This design was run with modified .lib files in place of the original ASAP7 PDK's. Gate delays, capacitances and power were changed (see the excerpt below), so these are not the results of the original ASAP7. The PDK's .lef, .gds and wire RC files are unchanged.

### src/rtl/bram_port_arbiter.sv
`timescale 1ns/1ps
`default_nettype none
// ============================================================================
// Module      : bram_port_arbiter
// Description : Round-robin two-requester arbiter for one 9-bit block-RAM port,
//               with tagged read return and a whole-RAM clear engine.
// Revision    : 1.0 - initial release
// ============================================================================
module bram_port_arbiter #(
    parameter int                 ADDR_W   = 11,
    parameter int                 DATA_W   = 9,
    parameter logic [DATA_W-1:0]  FILL_VAL = '0
) (
    input  logic              CLK,
    input  logic              RST_N,
    input  logic              REQ0,
    input  logic              REQ1,
    input  logic              WE0,
    input  logic              WE1,
    input  logic [ADDR_W-1:0] ADDR0,
    input  logic [ADDR_W-1:0] ADDR1,
    input  logic [DATA_W-1:0] DI0,
    input  logic [DATA_W-1:0] DI1,
    output logic              GNT0,
    output logic              GNT1,
    output logic              RVALID0,
    output logic              RVALID1,
    output logic [DATA_W-1:0] RDATA,
    input  logic              CLR_START,
    output logic              CLR_BUSY,
    output logic              CLR_DONE,
    output logic              RAM_EN,
    output logic              RAM_WE,
    output logic              RAM_SSR,
    output logic [ADDR_W-1:0] RAM_ADDR,
    output logic [DATA_W-1:0] RAM_DI,
    input  logic [DATA_W-1:0] RAM_DO
);

    typedef enum logic [0:0] {
        ST_ARB   = 1'b0,
        ST_CLEAR = 1'b1
    } state_t;

    localparam logic [ADDR_W-1:0] c_addr_last = '1;

    state_t              r_state;
    logic                r_last;
    logic                r_rd_v;
    logic                r_rd_id;
    logic                r_rvalid0;
    logic                r_rvalid1;
    logic                r_clr_done;
    logic                r_ram_en;
    logic                r_ram_we;
    logic [ADDR_W-1:0]   r_ram_addr;
    logic [DATA_W-1:0]   r_ram_di;

    logic                w_arb_ok;
    logic                w_gnt0;
    logic                w_gnt1;

    // Reset gating keeps the combinational grants low while RST_N is asserted.
    assign w_arb_ok = RST_N && (r_state == ST_ARB) && !CLR_START;
    assign w_gnt0   = w_arb_ok && REQ0 && (!REQ1 || r_last);
    assign w_gnt1   = w_arb_ok && REQ1 && (!REQ0 || !r_last);

    always_ff @(posedge CLK or negedge RST_N) begin
        if (!RST_N) begin
            r_state    <= ST_ARB;
            r_last     <= 1'b1;
            r_rd_v     <= 1'b0;
            r_rd_id    <= 1'b0;
            r_rvalid0  <= 1'b0;
            r_rvalid1  <= 1'b0;
            r_clr_done <= 1'b0;
            r_ram_en   <= 1'b0;
            r_ram_we   <= 1'b0;
            r_ram_addr <= '0;
            r_ram_di   <= '0;
        end else begin
            r_clr_done <= 1'b0;
            r_rd_v     <= (w_gnt0 && !WE0) || (w_gnt1 && !WE1);
            r_rd_id    <= w_gnt1;
            r_rvalid0  <= r_rd_v && !r_rd_id;
            r_rvalid1  <= r_rd_v && r_rd_id;
            if (w_gnt0 || w_gnt1) begin
                r_last <= w_gnt1;
            end

            if (r_state == ST_ARB) begin
                if (CLR_START) begin
                    r_state    <= ST_CLEAR;
                    r_ram_en   <= 1'b1;
                    r_ram_we   <= 1'b1;
                    r_ram_addr <= '0;
                    r_ram_di   <= FILL_VAL;
                end else if (w_gnt0) begin
                    r_ram_en   <= 1'b1;
                    r_ram_we   <= WE0;
                    r_ram_addr <= ADDR0;
                    r_ram_di   <= DI0;
                end else if (w_gnt1) begin
                    r_ram_en   <= 1'b1;
                    r_ram_we   <= WE1;
                    r_ram_addr <= ADDR1;
                    r_ram_di   <= DI1;
                end else begin
                    r_ram_en   <= 1'b0;
                    r_ram_we   <= 1'b0;
                    r_ram_addr <= '0;
                    r_ram_di   <= '0;
                end
            end else begin
                // The RAM address register doubles as the sweep counter.
                if (r_ram_addr == c_addr_last) begin
                    r_state    <= ST_ARB;
                    r_clr_done <= 1'b1;
                    r_ram_en   <= 1'b0;
                    r_ram_we   <= 1'b0;
                    r_ram_addr <= '0;
                    r_ram_di   <= '0;
                end else begin
                    r_ram_addr <= r_ram_addr + 1'b1;
                end
            end
        end
    end

    assign GNT0     = w_gnt0;
    assign GNT1     = w_gnt1;
    assign RVALID0  = r_rvalid0;
    assign RVALID1  = r_rvalid1;
    assign RDATA    = (r_rvalid0 || r_rvalid1) ? RAM_DO : '0;
    assign CLR_BUSY = (r_state == ST_CLEAR);
    assign CLR_DONE = r_clr_done;
    assign RAM_EN   = r_ram_en;
    assign RAM_WE   = r_ram_we;
    assign RAM_SSR  = 1'b0;
    assign RAM_ADDR = r_ram_addr;
    assign RAM_DI   = r_ram_di;

endmodule
`default_nettype wire

### config.mk
export PLATFORM = asap7
export DESIGN_NAME = bram_port_arbiter
export DESIGN_NICKNAME = d
export VERILOG_FILES = /design/src/rtl/bram_port_arbiter.sv
export SDC_FILE = /design/constraint.sdc
export NUM_CORES = 1
export LEC_CHECK = 0
export BUFFER_PORTS_ARGS = -buffer_cell BUFx2_ASAP7_75t_R
export CAP_MARGIN = 20
export CORE_ASPECT_RATIO = 1.4
export CORE_MARGIN = 1
export CORE_UTILIZATION = 35
export CORNER = TC
export CTS_CLUSTER_SIZE = 16
export DETAILED_ROUTE_END_ITERATION = 6
export GPL_ROUTABILITY_DRIVEN = 0
export PLACE_DENSITY_LB_ADDON = 0.1
export RECOVER_POWER = 25
export SLEW_MARGIN = 20
export SYNTH_ARGS = -nofsm -noshare
export SYNTH_HDL_FRONTEND = slang
export SYNTH_SLANG_ARGS = --single-unit
export TC_NLDM_LIB_FILES = /design/modified/asap7sc7p5t_AO_RVT_TT_nldm_211120.lib /design/modified/asap7sc7p5t_INVBUF_RVT_TT_nldm_220122.lib /design/modified/asap7sc7p5t_OA_RVT_TT_nldm_211120.lib /design/modified/asap7sc7p5t_SIMPLE_RVT_TT_nldm_211120.lib /design/modified/asap7sc7p5t_SEQ_RVT_TT_nldm_220123.lib
export TNS_END_PERCENT = 50
### constraint.sdc
# times in ps, capacitances in fF
create_clock -name CLK -period 452 [get_ports CLK]
set_clock_uncertainty 15 [all_clocks]
set_input_delay 90.4 -clock CLK [delete_from_list [all_inputs] [get_ports CLK]]
set_output_delay 90.4 -clock CLK [all_outputs]
set_load 2 [all_outputs]
### asap7_excerpts/config.mk
# Excerpt of asap7/config.mk
# The design's config.mk overrides what is set with ?=.
export DONT_USE_CELLS          = *x1p*_ASAP7* *xp*_ASAP7*
export DONT_USE_CELLS          += SDF* ICG*
export IO_PLACER_H             ?= M4
export IO_PLACER_V             ?= M5
export PLACE_DENSITY ?= 0.60
export MIN_ROUTING_LAYER       ?= M2
export MIN_CLK_ROUTING_LAYER   ?= M4
export MAX_ROUTING_LAYER       ?= M7
### asap7_excerpts/tech.lef
# Excerpt of asap7/lef/asap7_tech_1x_201209.lef
LAYER M1
  TYPE ROUTING ;
  DIRECTION VERTICAL ;
  PITCH 0.036 ;
  WIDTH 0.018 ;
END M1
LAYER M2
  TYPE ROUTING ;
  DIRECTION HORIZONTAL ;
  WIDTH 0.018 ;
  PITCH 0.045 0.036 ;
END M2
LAYER M3
  TYPE ROUTING ;
  DIRECTION VERTICAL ;
  PITCH 0.036 ;
  WIDTH 0.018 ;
END M3
LAYER M4
  TYPE ROUTING ;
  DIRECTION HORIZONTAL ;
  PITCH 0.048 ;
  WIDTH 0.024 ;
END M4
LAYER M5
  TYPE ROUTING ;
  DIRECTION VERTICAL ;
  PITCH 0.048 ;
  WIDTH 0.024 ;
END M5
LAYER M6
  TYPE ROUTING ;
  DIRECTION HORIZONTAL ;
  PITCH 0.064 ;
  WIDTH 0.032 ;
END M6
LAYER M7
  TYPE ROUTING ;
  DIRECTION VERTICAL ;
  PITCH 0.064 ;
  WIDTH 0.032 ;
  TYPE ROUTING ;
  DIRECTION VERTICAL ;
END M7
# Excerpt of asap7/lef/asap7sc7p5t_28_R_1x_220121a.lef
SITE asap7sc7p5t
  CLASS CORE ;
  SIZE 0.054 BY 0.270 ;
END asap7sc7p5t
### asap7_excerpts/setRC.tcl
# Excerpt of asap7/setRC.tcl
# Resistance in kohm and capacitance in fF, per um of wire. Final timing uses extracted values instead.
set_layer_rc -layer M2 -resistance 4.62311E-02 -capacitance 1.84542E-01
set_layer_rc -layer M3 -resistance 3.63251E-02 -capacitance 1.53955E-01
set_layer_rc -layer M4 -resistance 2.03083E-02 -capacitance 1.89434E-01
set_layer_rc -layer M5 -resistance 1.93005E-02 -capacitance 1.71593E-01
set_layer_rc -layer M6 -resistance 1.18619E-02 -capacitance 1.76146E-01
set_layer_rc -layer M7 -resistance 1.25311E-02 -capacitance 1.47030E-01
set_wire_rc -signal -resistance 3.23151E-02 -capacitance 1.73323E-01
set_wire_rc -clock -resistance 5.13971E-02 -capacitance 1.44549E-01
### asap7_excerpts/modified/cells.lib
/* Modified .lib (not the original ASAP7 values) */
/* An excerpt, not the whole library; the values are the modified ones that the flow read. Cells:
   for some kinds of gate, the type with the most instances after synthesis. Some cells of the worst
   setup path after layout are included. Some of that path's arcs have their delay table, with only
   the index points near the path's slews and loads. The other tables are samples, cut to their
   first index points. Units and nominal conditions, the same in each file, are given once. Other
   cells, attributes and tables are omitted. */
/* /design/modified/asap7sc7p5t_AO_RVT_TT_nldm_211120.lib (modified) */
library (asap7sc7p5t_AO_RVT_TT_nldm_211120) {
  delay_model : table_lookup;
  capacitive_load_unit (1,ff);
  leakage_power_unit : "1pW";
  time_unit : "1ps";
  voltage_unit : "1V";
  nom_voltage : 0.7;
  lu_table_template (delay_template_7x7_x1) {
    variable_1 : input_net_transition;
    variable_2 : total_output_net_capacitance;
  }
  power_lut_template (power_template_7x7_x1) {
    variable_1 : input_transition_time;
    variable_2 : total_output_net_capacitance;
  }
  cell (AO222x2_ASAP7_75t_R) {
    area : 0.17496;
    leakage_power () {
      value : 151.773;
    }
    pin (Y) {
      direction : output;
      function : "(A1 * A2) + (B1 * B2) + (C1 * C2)";
      timing () {
        related_pin : "A1";
        timing_sense : positive_unate;
        timing_type : combinational;
        cell_rise (delay_template_7x7_x1) {
          index_1 ("5, 10");
          index_2 ("1.44, 2.88");
          values ( \
            "21.3863, 24.7491", \
            "22.5969, 25.9569" \
          );
        }
      }
      internal_power () {
        related_pin : "C2";
        when : "(!A1 * !A2 * !B1 * !B2 * C1)";
        rise_power (power_template_7x7_x1) {
          index_1 ("5, 10");
          index_2 ("1.44, 2.88, 5.76");
          values ( \
            "0.155054, 0.161761, 0.169415", \
            "0.153126, 0.159522, 0.167036" \
          );
        }
      }
    }
    pin (A1) {
      direction : input;
      capacitance : 0.684949;
    }
    pin (A2) {
      direction : input;
      capacitance : 0.643332;
    }
    pin (B1) {
      direction : input;
      capacitance : 0.680498;
    }
    pin (B2) {
      direction : input;
      capacitance : 0.623807;
    }
    pin (C1) {
      direction : input;
      capacitance : 0.73643;
    }
    pin (C2) {
      direction : input;
      capacitance : 0.682234;
    }
  }
}
/* /design/modified/asap7sc7p5t_INVBUF_RVT_TT_nldm_220122.lib (modified) */
library (asap7sc7p5t_INVBUF_RVT_TT_nldm_211120) {
  lu_table_template (delay_template_7x7_x1) {
    variable_1 : input_net_transition;
    variable_2 : total_output_net_capacitance;
  }
  power_lut_template (power_template_7x7_x1) {
    variable_1 : input_transition_time;
    variable_2 : total_output_net_capacitance;
  }
  cell (BUFx2_ASAP7_75t_R) {
    area : 0.0729;
    leakage_power () {
      value : 158.254;
    }
    pin (Y) {
      direction : output;
      function : "A";
      timing () {
        related_pin : "A";
        timing_sense : positive_unate;
        timing_type : combinational;
        cell_rise (delay_template_7x7_x1) {
          index_1 ("5, 10, 20, 40, 80");
          index_2 ("1.44, 2.88, 5.76, 11.52, 23.04, 46.08, 92.16");
          values ( \
            "12.8543, 15.371, 19.9061, 28.5884, 45.7297, 79.932, 148.264", \
            "14.2036, 16.6675, 21.2857, 29.9163, 47.0387, 81.2452, 149.577", \
            "16.6558, 19.1363, 23.6513, 32.2799, 49.4377, 83.6445, 151.978", \
            "20.7218, 23.28, 27.8422, 36.5077, 53.6214, 87.816, 156.161", \
            "26.2316, 28.866, 33.4612, 42.1733, 59.3275, 93.5662, 161.885" \
          );
        }
      }
    }
    pin (A) {
      direction : input;
      capacitance : 0.55565;
    }
  }
  cell (INVx1_ASAP7_75t_R) {
    area : 0.04374;
    leakage_power () {
      value : 71.6223;
    }
    pin (Y) {
      direction : output;
      function : "!A";
      timing () {
        related_pin : "A";
        timing_sense : negative_unate;
        timing_type : combinational;
        cell_rise (delay_template_7x7_x1) {
          index_1 ("5, 10, 20");
          index_2 ("0.72, 1.44");
          values ( \
            "5.38758, 7.67618", \
            "6.7855, 9.0604", \
            "9.0427, 11.9095" \
          );
        }
      }
      internal_power () {
        related_pin : "A";
        rise_power (power_template_7x7_x1) {
          index_1 ("5, 10, 20");
          index_2 ("0.72, 1.44");
          values ( \
            "0.096045, 0.098558", \
            "0.0918272, 0.094198", \
            "0.0903483, 0.091847" \
          );
        }
      }
    }
    pin (A) {
      direction : input;
      capacitance : 0.626127;
    }
  }
}
/* /design/modified/asap7sc7p5t_OA_RVT_TT_nldm_211120.lib (modified) */
library (asap7sc7p5t_OA_RVT_TT_nldm_211120) {
  lu_table_template (delay_template_7x7_x1) {
    variable_1 : input_net_transition;
    variable_2 : total_output_net_capacitance;
  }
  cell (OAI21x1_ASAP7_75t_R) {
    area : 0.11664;
    leakage_power () {
      value : 128.878;
    }
    pin (Y) {
      direction : output;
      function : "(!A1 * !A2) + (!B)";
      timing () {
        related_pin : "A1";
        timing_sense : negative_unate;
        timing_type : combinational;
        cell_rise (delay_template_7x7_x1) {
          index_1 ("5, 10");
          index_2 ("0.72, 1.44");
          values ( \
            "6.92217, 8.83154", \
            "7.93856, 9.86709" \
          );
        }
      }
    }
    pin (A1) {
      direction : input;
      capacitance : 1.03453;
    }
    pin (A2) {
      direction : input;
      capacitance : 0.885822;
    }
    pin (B) {
      direction : input;
      capacitance : 1.16314;
    }
  }
}
/* /design/modified/asap7sc7p5t_SIMPLE_RVT_TT_nldm_211120.lib (modified) */
library (asap7sc7p5t_SIMPLE_RVT_TT_nldm_211120) {
  lu_table_template (delay_template_7x7_x1) {
    variable_1 : input_net_transition;
    variable_2 : total_output_net_capacitance;
  }
  cell (AND2x2_ASAP7_75t_R) {
    area : 0.08748;
    leakage_power () {
      value : 235.164;
    }
    pin (Y) {
      direction : output;
      function : "(A * B)";
    }
    pin (A) {
      direction : input;
      capacitance : 0.483326;
    }
    pin (B) {
      direction : input;
      capacitance : 0.526322;
    }
  }
  cell (AND5x1_ASAP7_75t_R) {
    area : 0.11664;
    pin (Y) {
      direction : output;
      function : "(A * B * C * D * E)";
      timing () {
        related_pin : "D";
        timing_sense : positive_unate;
        timing_type : combinational;
        cell_rise (delay_template_7x7_x1) {
          index_1 ("80, 160");
          index_2 ("5.76, 11.52");
          values ( \
            "55.4486, 73.9201", \
            "61.2143, 79.7862" \
          );
        }
      }
    }
    pin (A) {
      direction : input;
      capacitance : 0.515454;
    }
    pin (B) {
      direction : input;
      capacitance : 0.467662;
    }
    pin (C) {
      direction : input;
      capacitance : 0.466734;
    }
    pin (D) {
      direction : input;
      capacitance : 0.468173;
    }
    pin (E) {
      direction : input;
      capacitance : 0.505024;
    }
  }
  cell (NAND2x1_ASAP7_75t_R) {
    area : 0.08748;
    leakage_power () {
      value : 145.064;
    }
    pin (Y) {
      direction : output;
      function : "(!A) + (!B)";
      timing () {
        related_pin : "A";
        timing_sense : negative_unate;
        timing_type : combinational;
        cell_rise (delay_template_7x7_x1) {
          index_1 ("5, 10");
          index_2 ("0.72, 1.44, 2.88");
          values ( \
            "8.09414, 10.4062, 14.9158", \
            "9.43215, 11.8201, 16.3146" \
          );
        }
      }
    }
    pin (A) {
      direction : input;
      capacitance : 1.34665;
    }
    pin (B) {
      direction : input;
      capacitance : 1.34685;
    }
  }
  cell (NOR2x1_ASAP7_75t_R) {
    area : 0.08748;
    leakage_power () {
      value : 64.8296;
    }
    pin (Y) {
      direction : output;
      function : "(!A * !B)";
      timing () {
        related_pin : "A";
        timing_sense : negative_unate;
        timing_type : combinational;
        cell_rise (delay_template_7x7_x1) {
          index_1 ("5, 10, 20");
          index_2 ("0.72, 1.44, 2.88");
          values ( \
            "8.35653, 10.8827, 15.8593", \
            "9.71036, 12.2565, 17.2589", \
            "11.8598, 14.693, 19.7223" \
          );
        }
      }
    }
    pin (A) {
      direction : input;
      capacitance : 1.36185;
    }
    pin (B) {
      direction : input;
      capacitance : 1.38336;
    }
  }
  cell (OR3x1_ASAP7_75t_R) {
    area : 0.08748;
    leakage_power () {
      value : 86.9321;
    }
    pin (Y) {
      direction : output;
      function : "(A) + (B) + (C)";
      timing () {
        related_pin : "A";
        timing_sense : positive_unate;
        timing_type : combinational;
        cell_rise (delay_template_7x7_x1) {
          index_1 ("5, 10");
          index_2 ("0.72, 1.44");
          values ( \
            "13.4377, 16.5286", \
            "15.1302, 18.2152" \
          );
        }
      }
    }
    pin (A) {
      direction : input;
      capacitance : 0.597424;
    }
    pin (B) {
      direction : input;
      capacitance : 0.558593;
    }
    pin (C) {
      direction : input;
      capacitance : 0.558881;
    }
  }
  cell (TIEHIx1_ASAP7_75t_R) {
    area : 0.04374;
    leakage_power () {
      value : 0.762845;
    }
    pin (H) {
      direction : output;
      function : "1";
    }
  }
  cell (XNOR2x1_ASAP7_75t_R) {
    area : 0.17496;
    leakage_power () {
      value : 230.025;
    }
    pin (Y) {
      direction : output;
      function : "(A * B) + (!A * !B)";
      timing () {
        related_pin : "A";
        timing_sense : positive_unate;
        timing_type : combinational;
        when : "B";
        cell_rise (delay_template_7x7_x1) {
          index_1 ("5, 10, 20");
          index_2 ("0.72, 1.44, 2.88");
          values ( \
            "17.7261, 19.7244, 22.913", \
            "19.0462, 20.9566, 24.2185", \
            "21.925, 23.8259, 27.126" \
          );
        }
      }
    }
    pin (A) {
      direction : input;
      capacitance : 1.79308;
    }
    pin (B) {
      direction : input;
      capacitance : 1.78929;
    }
  }
}
/* /design/modified/asap7sc7p5t_SEQ_RVT_TT_nldm_220123.lib (modified) */
library (asap7sc7p5t_SEQ_RVT_TT_nldm_220123) {
  lu_table_template (delay_template_7x7) {
    variable_1 : input_net_transition;
    variable_2 : total_output_net_capacitance;
  }
  power_lut_template (passive_power_template_7x1) {
    variable_1 : input_transition_time;
  }
  cell (DFFASRHQNx1_ASAP7_75t_R) {
    area : 0.37908;
    leakage_power () {
      value : 320.296;
    }
    pin (QN) {
      direction : output;
      function : "IQN";
      timing () {
        related_pin : "CLK";
        timing_sense : non_unate;
        timing_type : rising_edge;
        cell_rise (delay_template_7x7) {
          index_1 ("5, 10");
          index_2 ("0.72, 1.44");
          values ( \
            "47.1831, 51.9548", \
            "48.7698, 53.54" \
          );
        }
      }
    }
    pin (CLK) {
      direction : input;
      capacitance : 0.476786;
      internal_power () {
        when : "(!D * !RESETN * !SETN * !QN)";
        rise_power (passive_power_template_7x1) {
          index_1 ("5, 10");
          values ( \
            "0.18691, 0.184876" \
          );
        }
      }
    }
    pin (D) {
      direction : input;
      capacitance : 0.578529;
    }
    pin (RESETN) {
      direction : input;
      capacitance : 0.761984;
    }
    pin (SETN) {
      direction : input;
      capacitance : 1.11183;
    }
    ff (IQN,IQNN) {
      clear : "!SETN";
      clocked_on : "CLK";
      next_state : "!D";
      preset : "!RESETN";
    }
  }
}
(results with the modified .lib)
Word level (Yosys, flattened, before mapping)
Cells that the tools add are included.
{ "totals": {"ff_bits": 29, "in_bits": 56, "output_inout_bits": 38, "wordCells": 62} }
{ "op_classes": {"add_sub_neg": 1, "eq_ne": 2, "n_mux": 25, "n_bitwise": 1, "n_reduce_logical": 22} }
{ "ops": {"columns": ["op", "count"], "rows": [
  ["11-bit two-way mux", 5],
  ["9-bit two-way mux", 6],
  ["1-bit two-way mux", 14],
  ["11-bit by 1-bit adder with 11-bit output (second input constant)", 1],
  ["11-bit == test (second input constant)", 1],
  ["1-bit logical AND", 10],
  ["1-bit logical NOT", 7],
  ["1-bit logical OR", 5],
  ["2-bit by 1-bit != test with 1-bit output (second input constant)", 1],
  ["1-bit inverter", 1]
]} }

Depth between registers and ports, before layout
{ "depth": {"depth_word": 9, "depth_mapped": 5, "mapped_depth_nobuf": 4} }

Worst setup path after synthesis
No wires, ideal clock.
{ "synth_path": {"path_kind": "input to output", "startpoint": "in CLR_START", "endpoint": "out GNT1", "t_arrival_ps": 173.0, "required_time_ps": 346.6, "setup_slack_ps": 173.6, "cell_stages": 3, "path_buffers": 1, "cell_sequence": "INVx1 AND5x1 BUFx2"} }
{ "synth_between": {"elab_chain_len": 4} }
{ "synth_lines": {"columns": ["item", "line", "rtl"], "rows": [
  ["start: declaration", "29", "input logic CLR_START,"],
  ["1-bit logical NOT", "64", "assign w_arb_ok = RST_N && (r_state == ST_ARB) && !CLR_START;"],
  ["1-bit logical AND", "64", null],
  ["1-bit logical AND (2 in a row)", "66", "assign w_gnt1 = w_arb_ok && REQ1 && (!REQ0 || !r_last);"],
  ["end: declaration", "25", "output logic GNT1,"]
]} }
No other way between the ends.

Worst setup path after layout
{ "layout_path": {"startpoint": "in RST_N", "endpoint": "out GNT1"} }
{ "layout_between": {"elab_chain_len": 4} }
{ "layout_lines": {"columns": ["item", "line", "rtl"], "rows": [
  ["start: declaration", "15", "input logic RST_N,"],
  ["1-bit logical AND (2 in a row)", "64", null],
  ["1-bit logical AND (2 in a row)", "66", null]
]} }
No other way between the ends.

The excerpt's cells in the synthesized netlist
{ "synth_cell_usage": {"columns": ["cell_type", "count", "total_area_um2"], "rows": [
  ["INVx1", 32, 1.400],
  ["DFFASRHQNx1", 29, 10.993],
  ["AO222x2", 15, 2.624],
  ["AND2x2", 11, 0.962],
  ["BUFx2", 8, 0.583],
  ["OR3x1", 6, 0.525],
  ["NAND2x1", 5, 0.437],
  ["XNOR2x1", 3, 0.525],
  ["OAI21x1", 3, 0.350],
  ["AND5x1", 2, 0.233],
  ["NOR2x1", 2, 0.175],
  ["TIEHIx1", 1, 0.044],
  ["types not in the excerpt (13)", 27, 3.208],
  ["total", 144, 22.060]
]} }

Worst setup path after layout, arc by arc
With extracted wires. A load is pins plus wire; the timer also models wire resistance, so a delay can differ from the table's value at that load.
{ "layout_path_start": {"path_kind": "input to output", "port_arrival_ps": 90.4} }
{ "layout_path_arcs": {"columns": ["cell_type", "pins", "edges", "wire_delay_in_ps", "input_transition_ps", "load_cap_fF", "arc_delay_ps", "out_arrival_ps"], "rows": [
  ["BUFx2", "A to Y", "rise to rise", 0.1, 0.3, 1.61, 11.8, 102.3],
  ["BUFx2", "A to Y", "rise to rise", 0.2, 8.7, 27.14, 48.3, 150.8],
  ["AND5x1", "D to Y", "rise to rise", 2.7, 101.3, 2.10, 45.1, 198.6],
  ["BUFx2", "A to Y", "rise to rise", 0.5, 22.8, 2.22, 18.5, 217.5]
]} }
{ "layout_path_end": {"t_arrival_ps": 217.8, "required_time_ps": 346.6, "setup_slack_ps": 128.8} }

(results with the modified .lib)
==> impl_metrics.py <==
metrics = {
    "status": {
        "outcome": "complete, no violations",
    },
    "hold_path": {
        "worstHoldStart": "r_rd_v",
        "hold_path.class": "reg -> reg",
    },
    "setup_path": {
        "crit_fanout": 30,
        "start_kind": "input port",
        "cpMostUsedCell": "BUFx2",
        "slowest_delay_ps": 48,
        "r2r_start": "RAM_ADDR[0]",
        "cp_slowest_cell": "BUFx2",
        "crit_family": "buffers and inverters",
        "setup.worst_path.end_class": "output pin",
        "crit_chain": "BUFx2 > BUFx2 > AND5x1 > BUFx2",
        "worstSetupPathType": "in -> out",
        "critical_path_buf_inv_count": 3,
        "cp.required_ps": 347,
        "worstSetupStartpoint": "RST_N",
        "worstPathArrival_ps": 218,
    },
    "logic_synthesis": {
        "syn_avg_cell_area_um2": 0.153,
        "synth.ff_latch_count": 29,
        "yosysWarnings": 1,
        "yosysUniqueCellTypes": 25,
        "syn_inst": 144,
        "netlist_area_um2": 22.1,
        "ys_seq_area_frac": 0.498,
    },
    "final_layout": {
        "final_nets": 321,
        "diodes": 0,
        "layout_commonest_cell": "BUFx2",
        "seq_area_um2": 11.0,
        "final_cell_mix": "BUFx2 (98), INVx1 (32), DFFASRHQNx1 (29), TIEHIx1 (29), AO222x2 (15)",
        "layout-drive-gt1-share": 0.500,
        "multi_input_area_um2": 8.85,
        "stdcell_count": 334,
        "num-fill-cells": 361,
        "design_area_um2": 32.2,
        "area_delta_synth_final_pct": 46.0,
    },
    "sta": {
        "timing.hold.ws_ps": 35.4,
        "slew_headroom": 0.672,
        "tightest_slew_ps": 105,
        "slew_violations": 0,
        "timing.final.crit_share": 0.715,
        "finalHoldViolations": 0,
        "setup_viol": 0,
        "fin_crit_ps": 323,
        "grt_setup_unrepaired": "false",
        "finalSetupTns_ps": 0,
        "max_freq_mhz": 3090,
    },
    "drt": {
        "ant_nets": 0,
        "wl_m4_um": 58,
        "wl_m3_um": 257,
        "routed_wl_um": 551,
        "wl_per_cell_um": 1.65,
        "vias": 1930,
        "viasPerCell": 5.78,
        "firstDrtPassIters": 3,
        "drc": 0,
        "wirelength_m2_um": 199,
        "drt_iter0_drc": 63,
        "top_layer_used": "M5",
    },
    "clock_network": {
        "cts-root-buf": "BUFx2",
        "cts-resized-gates": 0,
        "insertion_delay_ps": 37,
        "postCtsSetupRepairBufs": 0,
        "cts.clk_slew.worst_paths_ps": 21,
        "cts_buffers": 5,
        "cts.sinks": 29,
        "clockBufferDepth": 2,
        "tritoncts": "done",
        "cts_hold_buffers": 0,
        "cts.htree.levels": 2,
    },
    "floorplanning": {
        "fp.dieH_um": 11.4,
        "ios": 94,
        "start_util": 0.362,
        "core_um2": 61.0,
        "die_area_um2": 99.2,
        "die_width_um": 8.71,
        "placement_rows": 34,
    },
    "flow_run": {
        "max_cap_viol_count": 0,
    },
    "global_route": {
        "track_usage": 0.0693,
        "grt_pass1_wl_um": 866,
        "grt_pass1_vias": 1963,
        "grt_start_max_net_pins": 31,
        "grt-ovfl-total": 0,
    },
    "pwr": {
        "ir_worst_vdd_uv": 895,
        "power_density_nw_per_um2": 2520,
        "cellLeakagePower_nw": 29.2,
    },
    "placement": {
        "dpl-instance-area_um2": 31.5,
        "port_buffers": 92,
        "dp_hpwl_um": 427,
        "place_inst": 326,
    },
}
## sequential cells by signal, indices dropped and copies added, names as in the netlist
name	cells
RAM_EN	1
CLR_BUSY	1
r_rd_id	1
RAM_DI	9
RVALID1	1
RVALID0	1
r_last	1
RAM_ADDR	11
r_rd_v	1
CLR_DONE	1
RAM_WE	1
## logic make-up after synthesis
logic type	share of synthesized area
buf+inv	0.0965
simple gates	0.144
compound gates	0.219
flops	0.498
xor+xnor	0.0383
other cells	0.00397
## synth_stat cells
master / instances / area share
AND2x2: 11 / 0.044
AND3x1: 4 / 0.016
AND5x1: 2 / 0.011
AO21x1: 3 / 0.012
AO221x1: 6 / 0.040
AO222x2: 15 / 0.12
AO22x1: 2 / 0.012
AO32x1: 1 / 0.0053
AOI21x1: 1 / 0.0053
BUFx2: 8 / 0.026
BUFx6f: 1 / 0.0066
DFFASRHQNx1: 29 / 0.50
INVx1: 32 / 0.063
NAND2x1: 5 / 0.020
NOR2x1: 2 / 0.0079
OA31x2: 1 / 0.0099
OAI21x1: 3 / 0.016
OR2x2: 1 / 0.0040
OR3x1: 6 / 0.024
OR4x1: 4 / 0.019
TIEHIx1: 1 / 0.0020
TIELOx1: 1 / 0.0020
XNOR2x1: 3 / 0.024
XNOR2x2: 1 / 0.0073
XOR2x2: 1 / 0.0073
## through the flow
stage	worst slack [ps]	power, mW	util
6_report	129	0.0811	0.528
3_5_place_dp	143	0.0416	0.517
2_1_floorplan	174	0.0341	-
5_1_grt	122	0.0850	0.528
4_1_cts	135	0.0821	0.528
3_3_place_gp	143	0.0415	0.517
## per-layer routing
layer  track usage  vias up
M1               -      714
M2           0.138     1025
M3           0.141      152
M4          0.0314       39
M5          0.0300        0
M6               0        0
M7               0        -
## area by class of cell
cell class,count,share of cell area
Clock buffer,6,0.0177
Timing Repair Buffer,95,0.216
Multi-Input combinational cell,72,0.275
Tie cell,30,0.0407
Clock inverter,2,0.00453
Tap cell,68,0.0616
Inverter,32,0.0435
Sequential cell,29,0.341
## where the power goes
group          total, mW  internal (mW)  switching, mW
combinational    0.00968        0.00355        0.00610
sequential        0.0309         0.0309              0
clock             0.0405         0.0127         0.0278
total             0.0811         0.0471         0.0339
## path summary, 6_finish.rpt
| path | cells after the start | end | slack (ps) |
|---|---|---|---|
| min in group asynchronous | 2 | RAM_WE | 61 |
| min reg2reg | 1 | RVALID1 | 35 |
| min | 1 | RVALID1 | 35 |
| max | 4 | GNT1 | 129 |
| max in group asynchronous | 2 | r_last | 313 |
| max reg2reg | 4 | RAM_ADDR[9] | 169 |
## worst reg2reg max path: stages, from the launching register on
cell and delay, ps:
DFFASRHQNx1 74, OR4x1 81, OR3x1 53, XNOR2x1 24
AO222x2 32
Power figures use the tool's default switching activity.
